File: src/rtl/taxi_episode_runner.sv
// taxi_episode_runner
// Agent-side episode driver for the TaxiStep environment core. It holds the
// current Taxi-v3 observation, takes actions from a policy over a valid/ready
// handshake and presents state plus action to TaxiStep. After STEP_LAT cycles
// it captures the next state, reward and terminated flag. It also accumulates a
// saturating signed return, counts steps, and ends the episode on termination
// or on step-limit truncation.
//
// Ports
//   clk, reset            : clock (rising edge), synchronous active-high reset
//   start, init_*         : begin an episode from the given state (IDLE/DONE only)
//   action_valid/_ready   : policy action handshake; action 0..5 legal
//   step_req, step_*      : one-cycle request plus state/action to TaxiStep
//   res_*                 : next state, reward code, terminated flag from TaxiStep
//   obs_*                 : current observation
//   ep_return, step_count : signed running return, steps this episode
//   done/terminated/truncated : episode end status, held until next start
//   illegal_action, init_err, proto_err : one-cycle error pulses
module taxi_episode_runner #(
   parameter int unsigned MAX_STEPS = 200,
   parameter int unsigned STEP_LAT  = 1
) (
   input  logic        clk,
   input  logic        reset,
   input  logic        start,
   input  logic [2:0]  init_row,
   input  logic [2:0]  init_col,
   input  logic [2:0]  init_pass,
   input  logic [1:0]  init_dest,
   input  logic        action_valid,
   input  logic [2:0]  action,
   output logic        action_ready,
   output logic        step_req,
   output logic [2:0]  step_action,
   output logic [2:0]  step_row,
   output logic [2:0]  step_col,
   output logic [2:0]  step_pass,
   output logic [1:0]  step_dest,
   input  logic [2:0]  res_row,
   input  logic [2:0]  res_col,
   input  logic [2:0]  res_pass,
   input  logic [1:0]  res_dest,
   input  logic [1:0]  res_reward,
   input  logic        res_terminated,
   output logic [2:0]  obs_row,
   output logic [2:0]  obs_col,
   output logic [2:0]  obs_pass,
   output logic [1:0]  obs_dest,
   output logic [11:0] ep_return,
   output logic [7:0]  step_count,
   output logic        done,
   output logic        terminated,
   output logic        truncated,
   output logic        illegal_action,
   output logic        init_err,
   output logic        proto_err
);

   typedef enum logic [2:0] {IDLE, WAIT_ACT, ISSUE, WAIT_RES, DONE} state_t;

   localparam logic [7:0] MAX_CNT  = 8'(MAX_STEPS);
   localparam logic [2:0] LAT_LAST = 3'(STEP_LAT - 1);

   state_t             state_q, state_d;
   logic [2:0]         row_q, row_d, col_q, col_d, pass_q, pass_d;
   logic [1:0]         dest_q, dest_d;
   logic [2:0]         act_q, act_d;
   logic [2:0]         lat_q, lat_d;
   logic signed [11:0] ret_q, ret_d;
   logic [7:0]         cnt_q, cnt_d;
   logic               done_q, done_d, term_q, term_d, trunc_q, trunc_d;
   logic               illegal_q, illegal_d, init_err_q, init_err_d;
   logic               proto_q, proto_d;

   logic               init_ok;
   logic signed [12:0] reward;
   logic signed [12:0] ret_sum;
   logic [7:0]         cnt_inc;

   // NOTE: every signal written here gets a default first, so no path can
   // leave one unassigned and infer a latch.
   always_comb begin
      state_d    = state_q;
      row_d      = row_q;
      col_d      = col_q;
      pass_d     = pass_q;
      dest_d     = dest_q;
      act_d      = act_q;
      lat_d      = lat_q;
      ret_d      = ret_q;
      cnt_d      = cnt_q;
      done_d     = done_q;
      term_d     = term_q;
      trunc_d    = trunc_q;
      illegal_d  = 1'b0;
      init_err_d = 1'b0;
      proto_d    = 1'b0;

      // pass == 4 (in taxi) can never equal a 2-bit destination index
      init_ok = (init_row <= 3'd4) && (init_col <= 3'd4) && (init_pass <= 3'd4)
                && (init_pass != {1'b0, init_dest});

      case (res_reward)
         2'd0:    reward = -13'sd1;
         2'd1:    reward = 13'sd20;
         2'd2:    reward = -13'sd10;
         default: reward = 13'sd0;
      endcase
      // one guard bit so overflow is visible before clamping
      ret_sum = {ret_q[11], ret_q} + reward;
      cnt_inc = cnt_q + 8'd1;

      case (state_q)
         IDLE, DONE: begin
            if (start) begin
               if (init_ok) begin
                  row_d   = init_row;
                  col_d   = init_col;
                  pass_d  = init_pass;
                  dest_d  = init_dest;
                  ret_d   = '0;
                  cnt_d   = '0;
                  done_d  = 1'b0;
                  term_d  = 1'b0;
                  trunc_d = 1'b0;
                  state_d = WAIT_ACT;
               end else begin
                  init_err_d = 1'b1;
               end
            end
         end
         WAIT_ACT: begin
            if (action_valid) begin
               if (action <= 3'd5) begin
                  act_d   = action;
                  state_d = ISSUE;
               end else begin
                  illegal_d = 1'b1;
               end
            end
         end
         ISSUE: begin
            lat_d   = '0;
            state_d = WAIT_RES;
         end
         WAIT_RES: begin
            if (lat_q == LAT_LAST) begin
               row_d   = res_row;
               col_d   = res_col;
               pass_d  = res_pass;
               dest_d  = res_dest;
               cnt_d   = cnt_inc;
               proto_d = (res_reward == 2'd3);
               if (ret_sum > 13'sd2047)
                  ret_d = 12'sd2047;
               else if (ret_sum < -13'sd2048)
                  ret_d = -12'sd2048;
               else
                  ret_d = $signed(ret_sum[11:0]);
               // termination takes priority when it coincides with the limit
               if (res_terminated) begin
                  term_d  = 1'b1;
                  done_d  = 1'b1;
                  state_d = DONE;
               end else if (cnt_inc == MAX_CNT) begin
                  trunc_d = 1'b1;
                  done_d  = 1'b1;
                  state_d = DONE;
               end else begin
                  state_d = WAIT_ACT;
               end
            end else begin
               lat_d = lat_q + 3'd1;
            end
         end
         default: state_d = IDLE;
      endcase
   end

   // NOTE: state registers use non-blocking assignments so every flop samples
   // the pre-edge value; all of them reset, as every output must read 0.
   always_ff @(posedge clk) begin
      if (reset) begin
         state_q    <= IDLE;
         row_q      <= '0;
         col_q      <= '0;
         pass_q     <= '0;
         dest_q     <= '0;
         act_q      <= '0;
         lat_q      <= '0;
         ret_q      <= '0;
         cnt_q      <= '0;
         done_q     <= 1'b0;
         term_q     <= 1'b0;
         trunc_q    <= 1'b0;
         illegal_q  <= 1'b0;
         init_err_q <= 1'b0;
         proto_q    <= 1'b0;
      end else begin
         state_q    <= state_d;
         row_q      <= row_d;
         col_q      <= col_d;
         pass_q     <= pass_d;
         dest_q     <= dest_d;
         act_q      <= act_d;
         lat_q      <= lat_d;
         ret_q      <= ret_d;
         cnt_q      <= cnt_d;
         done_q     <= done_d;
         term_q     <= term_d;
         trunc_q    <= trunc_d;
         illegal_q  <= illegal_d;
         init_err_q <= init_err_d;
         proto_q    <= proto_d;
      end
   end

   // The observation is untouched between ISSUE and capture, so the step
   // outputs stay constant for the whole request.
   assign action_ready   = (state_q == WAIT_ACT);
   assign step_req       = (state_q == ISSUE);
   assign step_action    = act_q;
   assign step_row       = row_q;
   assign step_col       = col_q;
   assign step_pass      = pass_q;
   assign step_dest      = dest_q;
   assign obs_row        = row_q;
   assign obs_col        = col_q;
   assign obs_pass       = pass_q;
   assign obs_dest       = dest_q;
   assign ep_return      = ret_q;
   assign step_count     = cnt_q;
   assign done           = done_q;
   assign terminated     = term_q;
   assign truncated      = trunc_q;
   assign illegal_action = illegal_q;
   assign init_err       = init_err_q;
   assign proto_err      = proto_q;

endmodule

File: config.mk
export PLATFORM = ihp-sg13g2
export DESIGN_NAME = taxi_episode_runner
export DESIGN_NICKNAME = d
export VERILOG_FILES = /design/src/rtl/taxi_episode_runner.sv
export SDC_FILE = /design/constraint.sdc
export NUM_CORES = 1
export LEC_CHECK = 0
export BUFFER_PORTS_ARGS = -buffer_cell sg13g2_buf_1
export CAP_MARGIN = 20
export CORE_UTILIZATION = 32
export CTS_BUF_LIST = sg13g2_buf_4 sg13g2_buf_8
export CTS_CLUSTER_DIAMETER = 150
export DETAILED_ROUTE_END_ITERATION = 12
export GPL_ROUTABILITY_DRIVEN = 0
export REMOVE_ABC_BUFFERS = 1
export SLEW_MARGIN = 20
export SYNTH_ARGS = -nofsm -noshare
export SYNTH_HDL_FRONTEND = slang
export SYNTH_SLANG_ARGS = --single-unit
File: constraint.sdc
create_clock -name clk -period 1.9 [get_ports clk]
set_clock_uncertainty 0.1 [all_clocks]
set_input_delay 0.38 -clock clk [delete_from_list [all_inputs] [get_ports clk]]
set_output_delay 0.38 -clock clk [all_outputs]
set_load 0.02 [all_outputs]
==> results.ini, run 1 <==
[status]
status=completed

[routing]
avgViaCountPerCell=5.663
detail_route.iter0.violations=138
dr_wl_metal4_um=161
drc_errors=0
via_count=2820
wl_metal2_um=6418
drtAntennaViolNets=0
wirelength_um=11820
wl_per_cell_um=23.73
wl_metal3_um=5238
drt-pass1-iter-count=4

[cts]
root_buffer=buf_4
cts_max_path_buffers=2
cts-resized-gates=0
clkLatencyLatePin_ns=0.23
path_clk_slew_ns=0.05
clock-sinks=46
cts_buffers=9
h-tree-depth=3
postCtsSetupBuffers=0
cts_tree=done
postCtsHoldBufs=0

[synth]
seq_area_frac_synth_pct=42.40
synth_area_leader_cell=dfrbpq_1
yosys_register_bits=46
syn-instance-count=356
synth_flop_cell=dfrbpq_1
synth.avg_cell_area_um2=14.93
ys_warn_count=1
synthTopCellsByCount=dfrbpq_1 (46), nor2_1 (46), a21oi_1 (37)
yosysTopAreaCellShare_pct=42.40
ys_top_cells_by_area=dfrbpq_1 (42%), a21oi_1 (6.3%), nor2_1 (6.3%)
synthesis.area_um2=5314
yosysUniqueCellTypes=34

[die]
initial_core_util_pct=33.24
chipWidth_um=163.9
coreArea_um2=15990
fp.dieH_um=163.9
die_area_um2=26850
num_rows=33
io_pins=85
taps=0

[pwr]
comb_power_share_pct=12.5
p_clk_share_pct=19.7
switching_share_pct=19.91
p_per_area_nw_per_um2=320.3
p_leak_uw=0.6202
p_sw_uw=401.9
vdd_drop_max_mv=2.838
seqPwrFrac_pct=67.8
p_total_uw=2019
p_int_uw=1616

[worst_setup_path]
worst_ep_arrival_time_ns=1.55
critPathRequiredTime_ns=1.89
cpPeakStageDelay_ns=0.17
crit_buf_inv=3
worst_setup_path_start_kind=input pin
end_kind=register
cpLargestDelayFamily=compound AO/OA/AOI/OAI gates
critPathKind=in -> reg
worst-r2r-setup-slack_ns=0.35
r2r_cells=8
worstSetupStartpoint=res_reward[0]
path_cells=buf_1 -> buf_1 -> and2_2 -> nor4_2 -> a221oi_1 -> a21oi_2 -> buf_1 -> a21oi_1 -> nor3_1
r2r-end=ep_return[1]$_SDFFE_PP0P_
cpMostUsedCell=buf_1
slowest_stage=nor4_2
critPathMaxFanout=7
r2r-start=ep_return[3]$_SDFFE_PP0P_

[global_routing]
antenna_found_initial=0
grtUsageTotal_pct=6.101
grt_overflow=0
grt_pass1_vias=2969
grt_max_degree=9
grt_pass1_wl_um=18650

[hold_path]
hold_end=truncated$_SDFFE_PP0P_
worstHoldPathCells=2
hp-class=reg -> reg
hp-start=truncated$_SDFFE_PP0P_

[layout]
utilization_pct=39.43
nets=530
fillCellCount=1049
area_growth_pct=18.61
antenna_cells=0
drive_gt1_share_pct=3.815

[place]
hpwlAfterDp_um=9666
portBuffers=84

[job]
drv_cap=0

[timing]
relSlewSlack_pct=87.91
fin_crit_sh_pct=81.78
setup_violations=0
grt_setup_unrepaired=false
fin_crit_ns=1.554
drv_fanout=0
drv_slew=0
fin_hold_ws_ns=0.1857
worst-slew-pin-transition_ns=0.3031
hold_viol_final=0
clock.fmax_mhz=643.6

==> area by class of cell <==
cell class | instances | area [um^2] | area share [%]
Tie cell | 46 | 333.8 | 5.296
Sequential cell | 46 | 2253 | 35.75
Inverter | 13 | 70.76 | 1.123
Clock inverter | 2 | 10.89 | 0.1727
Multi-Input combinational cell | 268 | 2674 | 42.43
Timing Repair Buffer | 114 | 829.2 | 13.15
Clock buffer | 9 | 130.6 | 2.073
==> layout by cell type, fill, tap and decap left out, types with 5 or more instances in the layout <==
cell	count
a21o_1	5
a21oi_1	37
a221oi_1	5
and2_1	6
buf_1	113
buf_4	9
dfrbpq_1	46
inv_1	15
mux2_1	17
nand2_1	23
nand2b_1	11
nand3_1	10
nand3b_1	6
nor2_1	46
nor3_1	31
nor4_1	5
o21ai_1	29
or2_1	5
tiehi	46
==> per-layer routing <==
| layer | part of all wire [%] | vias to the layer above | global-route usage (%) |
|---|---|---|---|
| Metal1 | - | 1508 | - |
| Metal2 | 54 | 1264 | 15.24 |
| Metal3 | 44 | 48 | 9.647 |
| Metal4 | 1.4 | 0 | 0.1194 |
| Metal5 | 0 | - | 0 |
==> worst max path at each step <==
stage,end,slack [ns],cells after the start
after floorplan,step_count[4]$_SDFFE_PP0P_,-0.08,5
after global placement,ep_return[0]$_SDFFE_PP0P_,0.17,9
after detailed placement,ep_return[0]$_SDFFE_PP0P_,0.13,9
after CTS,ep_return[0]$_SDFFE_PP0P_,0.36,8
after global routing,ep_return[5]$_SDFFE_PP0P_,0.20,7
final,ep_return[1]$_SDFFE_PP0P_,0.35,9
==> power groups by stage <==
stage               registers [uW]  clock network (uW)  logic [uW]
floorplan                     1410                   0         125
global placement              1390                   0         246
detailed placement            1390                   0         252
CTS                           1370                 417         253
global route                  1370                 450         282
finish                        1370                 397         252
==> stage by stage <==
stage / TNS (ns) / cell area (um^2) / worst slack [ns] / std cells
final: 0 / 6303 / 0.3462 / 498
after global routing: 0 / 6303 / 0.2027 / 498
after CTS: 0 / 6303 / 0.3620 / 498
after detailed placement: 0 / 6162 / 0.1284 / 487
after global placement: 0 / 6162 / 0.1674 / 487
after floorplan: -0.2771 / 5333 / -0.07997 / 373
==> logic make-up after synthesis <==
group | share of synthesized area [%]
flops | 42.40
compound gates | 14.51
other cells | 0.1366
simple gates | 28.92
xor+xnor | 1.093
mux | 5.804
buf+inv | 7.136
==> flip-flops by register name, indices dropped and copies added (netlist names) <==
register and flops:
illegal_action 1, obs_row 3, obs_dest 2, proto_err 1, obs_col 3, init_err 1, ep_return 12, lat_q 3
terminated 1, done 1, obs_pass 3, state_q 3, step_action 3, truncated 1, step_count 8
==> worst register-to-register path: stages (launching register included) <==
cell      delay (ns)
dfrbpq_1        0.25
buf_1           0.16
nor2b_1         0.06
nor4_2          0.16
a221oi_1        0.16
a21oi_2         0.17
buf_1           0.16
a21oi_1         0.08
nor3_1          0.11
(Power assumes the default switching activity.)
==> run 2, diff against run 1 <==
Settings changed: ABC_AREA set to 1.
Clock period 1.9 ns to 1.5 ns, I/O delays scaled along.
==> run 2 against run 1 <==
The run now ends with negative setup slack unresolved. Clock power increased by 27%. Routed wire length decreased by 2.8%. Core utilization increased by 8.4 points. First-iteration DRC count decreased by 1.4%. Sequential cell count unchanged. Hold slack got worse by 0.065 ns. Largest power group unchanged.
==> results.ini, run 2 <==
[status]
status=complete, but fails checks
violations=negative setup slack

[routing]
wirelength_um=11490  ; -2.8%
wl_per_cell_um=19.84  ; -16%
drt-pass1-iter-count=4  ; unchanged
via_count=2829  ; +0.32%
drc_errors=0  ; unchanged
drtAntennaViolNets=0  ; unchanged
detail_route.iter0.violations=136  ; -1.4%
avgViaCountPerCell=4.886  ; -14%

[cts]
cts_max_path_buffers=2  ; unchanged
h-tree-depth=3  ; unchanged
cts_buffers=9  ; unchanged
cts_tree=done
clkLatencyLatePin_ns=0.24  ; about the same
root_buffer=buf_4
clock-sinks=46  ; unchanged
path_clk_slew_ns=0.05  ; about the same

[place]
portBuffers=84  ; unchanged
dp.cells=538  ; +10%
hpwlAfterDp_um=8740  ; -9.6%
dp_slack_ns=-0.3002  ; -0.4285 ns

[global_routing]
use_metal2_pct=16.49  ; +1.2 points
grt_use_metal3_pct=8.731  ; -0.92 points
grt_overflow=0  ; unchanged
busiest_layer=Metal2
grt_max_degree=9  ; unchanged
grtUsagemetal4_pct=0  ; -0.12 points
grt_pass1_wl_um=17680  ; -5.2%
grt_pass1_vias=2847  ; -4.1%
grtUsageTotal_pct=6.068  ; -0.033 points
antenna_found_initial=0  ; unchanged

[die]
taps=0  ; unchanged
die_area_um2=25350  ; -5.6%
num_rows=32  ; -3.0%
io_pins=85  ; unchanged
initial_core_util_pct=32.96  ; -0.28 points
fp.dieH_um=159.2  ; -2.8%
chipWidth_um=159.2  ; -2.8%
coreArea_um2=14980  ; -6.3%

[pwr]
switching_share_pct=21.60  ; +1.7 points
comb_power_share_pct=19.8  ; +7.3 points
p_leak_uw=0.5162  ; -17%
vdd_drop_max_mv=5.713  ; +100%
p_sw_uw=613.7  ; +53%
p_total_uw=2841  ; +41%
seqPwrFrac_pct=62.5  ; -5.3 points
p_clk_share_pct=17.7  ; -2.0 points
p_int_uw=2227  ; +38%
p_per_area_nw_per_um2=396.4  ; +24%

[layout]
fillCellCount=956  ; -8.9%
final_common_cell=buf_1
largest_reg_flops=12  ; unchanged
layout_common_cells=buf_1 (175), tiehi (46), o21ai_1 (44), dfrbpq_1 (44), nand2_1 (43)
antenna_cells=0  ; unchanged
stdcell_count=579  ; +16%
nets=611  ; +15%
area_growth_pct=45.17
drive_gt1_share_pct=15.54  ; +12 points

[worst_setup_path]
critPathKind=in -> reg
worst_ep_arrival_time_ns=1.58  ; +0.03 ns
critPathRequiredTime_ns=1.51  ; -0.38 ns
worst_setup_path_start_kind=input pin
critPathMaxFanout=5  ; -2
end_kind=register

[timing]
grt_setup_unrepaired=true
fin_crit_sh_pct=105.0
clock.fmax_mhz=635.2
fin_crit_ns=1.574
drv_fanout=0  ; unchanged
timing.final.ws_setup_ns=-0.07428  ; -0.4204 ns
setup_violations=28  ; +28
tns_ns=-1.172  ; -1.172 ns
drv_slew=0  ; unchanged
fin_hold_ws_ns=0.1212  ; -0.06451 ns
hold_viol_final=0  ; unchanged
worst-slew-pin-transition_ns=0.2666  ; -0.03645 ns
relSlewSlack_pct=89.37  ; +1.5 points

[synth]
yosys_register_bits=46  ; unchanged
synth.avg_cell_area_um2=14.19  ; -5.0%
synth_flop_cell=dfrbpq_1
synth_area_leader_cell=dfrbpq_1
ys_warn_count=1  ; unchanged
seq_area_frac_synth_pct=45.65  ; +3.2 points
syn-instance-count=348  ; -2.2%
synth.most_common_cell=nand2_1
yosysTopAreaCellShare_pct=45.65  ; +3.2 points
yosysUniqueCellTypes=30  ; -12%
ys_top_cells_by_area=dfrbpq_1 (46%), o21ai_1 (8.1%), nand2_1 (7.8%)
synthesis.area_um2=4937  ; -7.1%
synthTopCellsByCount=nand2_1 (53), dfrbpq_1 (46), o21ai_1 (44)

[hold_path]
hp-class=in -> reg

[job]
drv_cap=0  ; unchanged

-- run 2: cell count changes after synthesis, moves of 6 or more --
cell     before  now
o21ai_1      29   44
xor2_1        0    6
mux2_1       17    0
nor3_1       31    8
nand2_2       0   12
nand2_1      23   53
and2_1        6    0
inv_1        13   29
nor2_1       46   26
xnor2_1       4   11
-- run 2: cells by family (layout without fill, tap and decap cells) --
logic type	Yosys count	in the layout	share of synthesized area, %
buf+inv	54	240	8.269
compound gates	88	88	16.32
simple gates	142	142	24.62
xor+xnor	17	17	4.998
other cells	1	46	0.1470
flops	46	46	45.65
-- run 2: critical path: stages --
cell	delay, ns
buf_16	0.06
inv_8	0.02
o21ai_1	0.07
o21ai_1	0.13
and4_1	0.20
a21o_2	0.13
nand2_2	0.08
inv_2	0.05
nand2_2	0.05
inv_2	0.04
nor2_2	0.05
buf_4	0.08
buf_8	0.08
nor3_2	0.12
nor2_2	0.05
nor3_2	0.07
-- run 2: what timing repair did --
item	4_1_cts	5_1_grt
gates resized for setup	17	42
pin swaps	6	22
setup buffers	21	13
endpoints found under the setup margin	22	36
hold buffers	0	0
-- run 2: stage by stage --
stage / cell area [um^2] / utilization [%]
after floorplan: 5057 / -
after global placement: 6401 / 42.73
after detailed placement: 6401 / 42.73
after CTS: 6844 / 45.69
after global routing: 7167 / 47.84
final: 7167 / 47.84
-- run 2: path summary, 6_finish.rpt --
check | from | end | slack, ns | cells after the start
worst max register to register | ep_return[2]$_SDFFE_PP0P_ | ep_return[1]$_SDFFE_PP0P_ | -0.02 | 17
worst max-delay path | init_pass[0] | step_count[4]$_SDFFE_PP0P_ | -0.07 | 16
worst min register to register | terminated$_SDFFE_PP0P_ | terminated$_SDFFE_PP0P_ | 0.21 | 2
worst min-delay path | action[0] | step_action[0]$_SDFFE_PP0P_ | 0.12 | 3
-- run 2: per-layer routing --
layer	wire, um	up-vias
Metal1	-	1581
Metal2	6635	1187
Metal3	4534	61
Metal4	320	0
Metal5	0	-
-- run 2: final cells by class --
cell class	instances	area [um^2]	share of cell area (%)
timing repair buffer	196	1805	25.19
clock buffer	9	130.6	1.823
multi-input combinational	247	2408	33.59
inverter	33	221.4	3.089
sequential	46	2257	31.49
clock inverter	2	10.89	0.1519
tie	46	333.8	4.658
-- run 2: power groups by stage --
stage	sequential, uW	clock [uW]	combinational, uW
floorplan	1850	0	198
global placement	1800	0	472
detailed placement	1800	0	476
CTS	1780	525	514
global route	1780	582	616
finish	1780	504	562
==> run 3, diff against run 2 <==
Clock period 1.5 ns to 1.3 ns, I/O delays scaled along.
==> run 3 against run 2 <==
The run still ends with negative setup slack unresolved. Sequential power up 15%. Sequential share of layout area down 2.2 points. Routed wire length up 8.7%. Setup slack worse by 0.21 ns. First-iteration DRC count up 3.7%. Cell count up 7.3%. Die area unchanged. Register-to-register slack worse by 0.21 ns. Hold slack worse by 0.025 ns. Combinational power up 33%. Clock-buffer cell count unchanged. Sequential cell count unchanged. Largest cell class unchanged.
==> results.ini, run 3 (synthesis results as in run 2) <==
[worst_setup_path]
cpPeakStageDelay_ns=0.15  ; -0.05 ns
r2r-start=ep_return[2]$_SDFFE_PP0P_
critPathRequiredTime_ns=1.31  ; -0.20 ns
critPathMaxFanout=7  ; +2
critPathKind=in -> reg
worstSetupStartpoint=init_dest[0]
slowest_stage=nand4_1
worst_setup_path_start_kind=input pin
worst_ep_arrival_time_ns=1.60  ; +0.02 ns
r2r_cells=17  ; unchanged
worst-r2r-setup-slack_ns=-0.23  ; -0.21 ns
r2r-end=ep_return[9]$_SDFFE_PP0P_
path_cells=buf_16 -> o21ai_1 -> nand4_1 -> and4_1 -> a21o_2 -> nand2_2 -> inv_2 -> nand2_2 -> inv_2 -> nor2_2 -> inv_4 -> buf_16 -> buf_1 -> o21ai_1 -> a21oi_2
end_kind=register

[routing]
drt-pass1-iter-count=4  ; unchanged
avgViaCountPerCell=4.895  ; +0.19%
detail_route.iter0.violations=141  ; +3.7%
wl_per_cell_um=20.12  ; +1.4%
via_count=3040  ; +7.5%
wirelength_um=12490  ; +8.7%
drtAntennaViolNets=0  ; unchanged
drc_errors=0  ; unchanged

[status]
status=complete, but fails checks
violations=negative setup slack

[layout]
largest_reg_flops=12  ; unchanged
utilization_pct=51.53  ; +3.7 points
stdcell_count=621  ; +7.3%
drive_gt1_share_pct=20.77  ; +5.2 points
antenna_cells=0  ; unchanged
fillCellCount=915  ; -4.3%
nets=653  ; +6.9%
layout_common_cells=buf_1 (201), tiehi (46), o21ai_1 (44)
final_common_cell=buf_1
area_growth_pct=56.34

[pwr]
p_leak_uw=0.4928  ; -4.5%
vdd_drop_max_mv=6.831  ; +20%
p_per_area_nw_per_um2=436.1  ; +10%

[cts]
clkLatencyLatePin_ns=0.23  ; about the same
cts_max_path_buffers=2  ; unchanged
root_buffer=buf_4
cts_buffers=9  ; unchanged
postCtsHoldBufs=0  ; unchanged
cts_tree=done
clock-sinks=46  ; unchanged
path_clk_slew_ns=0.05  ; about the same
h-tree-depth=3  ; unchanged

[timing]
timing.final.ws_setup_ns=-0.2837  ; -0.2094 ns
fin_crit_ns=1.584
grt_setup_unrepaired=true
clock.fmax_mhz=631.4
setup_violations=40  ; +43%
drv_slew=0  ; unchanged
relSlewSlack_pct=89.75  ; +0.39 points
drv_fanout=0  ; unchanged
hold_viol_final=0  ; unchanged
fin_crit_sh_pct=121.8
worst-slew-pin-transition_ns=0.2570  ; -0.009661 ns

[die]
chipWidth_um=159.2  ; unchanged
io_pins=85  ; unchanged
initial_core_util_pct=32.96  ; unchanged
taps=0  ; unchanged
num_rows=32  ; unchanged
die_area_um2=25350  ; unchanged
coreArea_um2=14980  ; unchanged
fp.dieH_um=159.2  ; unchanged

[hold_path]
hp-start=action_valid
hp-class=in -> reg
hold_end=illegal_action$_SDFF_PP0_
worstHoldPathCells=3  ; unchanged

[global_routing]
grt_overflow=0  ; unchanged
grt_pass1_wl_um=18670  ; +5.6%
grt_pass1_vias=3004  ; +5.5%
grtUsageTotal_pct=6.261  ; +0.19 points
grt_max_degree=9  ; unchanged
antenna_found_initial=0  ; unchanged

[place]
hpwlAfterDp_um=9079  ; +3.9%
portBuffers=84  ; unchanged
dp.cells=566  ; +5.2%

[job]
drv_cap=0  ; unchanged

[run 3: cell count changes in the layout (fill, tap and decap cells not counted), sizes merged]
cell	delta
buf	+42
[run 3: how the worst max path moves through the flow]
stage	end	slack (ns)	cells past startpoint
3_3_place_gp	ep_return[5]$_SDFFE_PP0P_	-0.42	15
6_report	ep_return[9]$_SDFFE_PP0P_	-0.28	15
4_1_cts	obs_col[1]$_SDFFE_PP0P_	-0.19	14
5_1_grt	ep_return[9]$_SDFFE_PP0P_	-0.41	15
3_5_place_dp	ep_return[5]$_SDFFE_PP0P_	-0.48	15
2_1_floorplan	step_count[7]$_SDFFE_PP0P_	-0.48	17
[run 3: area by class of cell]
cell class | instances | area, um^2 | area share [%]
multi-input cells | 247 | 2497 | 32.35
repair buffers | 238 | 2264 | 29.34
flip-flops and latches | 46 | 2259 | 29.27
tie cells | 46 | 333.8 | 4.325
inverters | 33 | 223.2 | 2.891
clock buffers | 9 | 130.6 | 1.693
clock inverters | 2 | 10.89 | 0.1410
[run 3: power breakdown]
part | total [uW] | switching, uW | internal [uW]
combinational | 746 | 381 | 365
sequential | 2040 | 36.4 | 2010
clock | 575 | 315 | 260
total | 3370 | 733 | 2630
[run 3: per-layer routing]
layer / vias to the layer above / GRT usage [%] / wire [um] / part of all wire [%]
Metal4: 0 / 0 / 288 / 2.3
Metal1: 1675 / - / - / -
Metal5: - / 0 / 0 / 0
Metal3: 65 / 8.948 / 4689 / 38
Metal2: 1300 / 17.09 / 7516 / 60
[run 3: critical path: cells and delay by family]
family          cells  cell delay, ns
simple gates        5            0.48
buf+inv             6            0.39
compound gates      4            0.46
[run 3: stage by stage]
stage | total power (uW) | setup WS, ns | TNS, ns | instance area (um^2) | hold slack (ns)
detailed placement | 2639 | -0.4819 | -15.92 | 6599 | 0.1920
global placement | 2628 | -0.4250 | -14.32 | 6599 | 0.1870
CTS | 3288 | -0.1896 | -5.741 | 7258 | 0.08392
finish | 3366 | -0.2837 | -7.442 | 7718 | 0.09659
floorplan | 2359 | -0.4845 | -14.86 | 5057 | 0.1811
global route | 3508 | -0.4090 | -12.46 | 7718 | 0.07580
[run 3: what timing repair did]
| item | 4_1_cts | 5_1_grt |
|---|---|---|
| endpoints found under the setup margin | 40 | 43 |
| pin swaps | 17 | 27 |
| setup buffers | 30 | 18 |
| gates resized for setup | 50 | 54 |
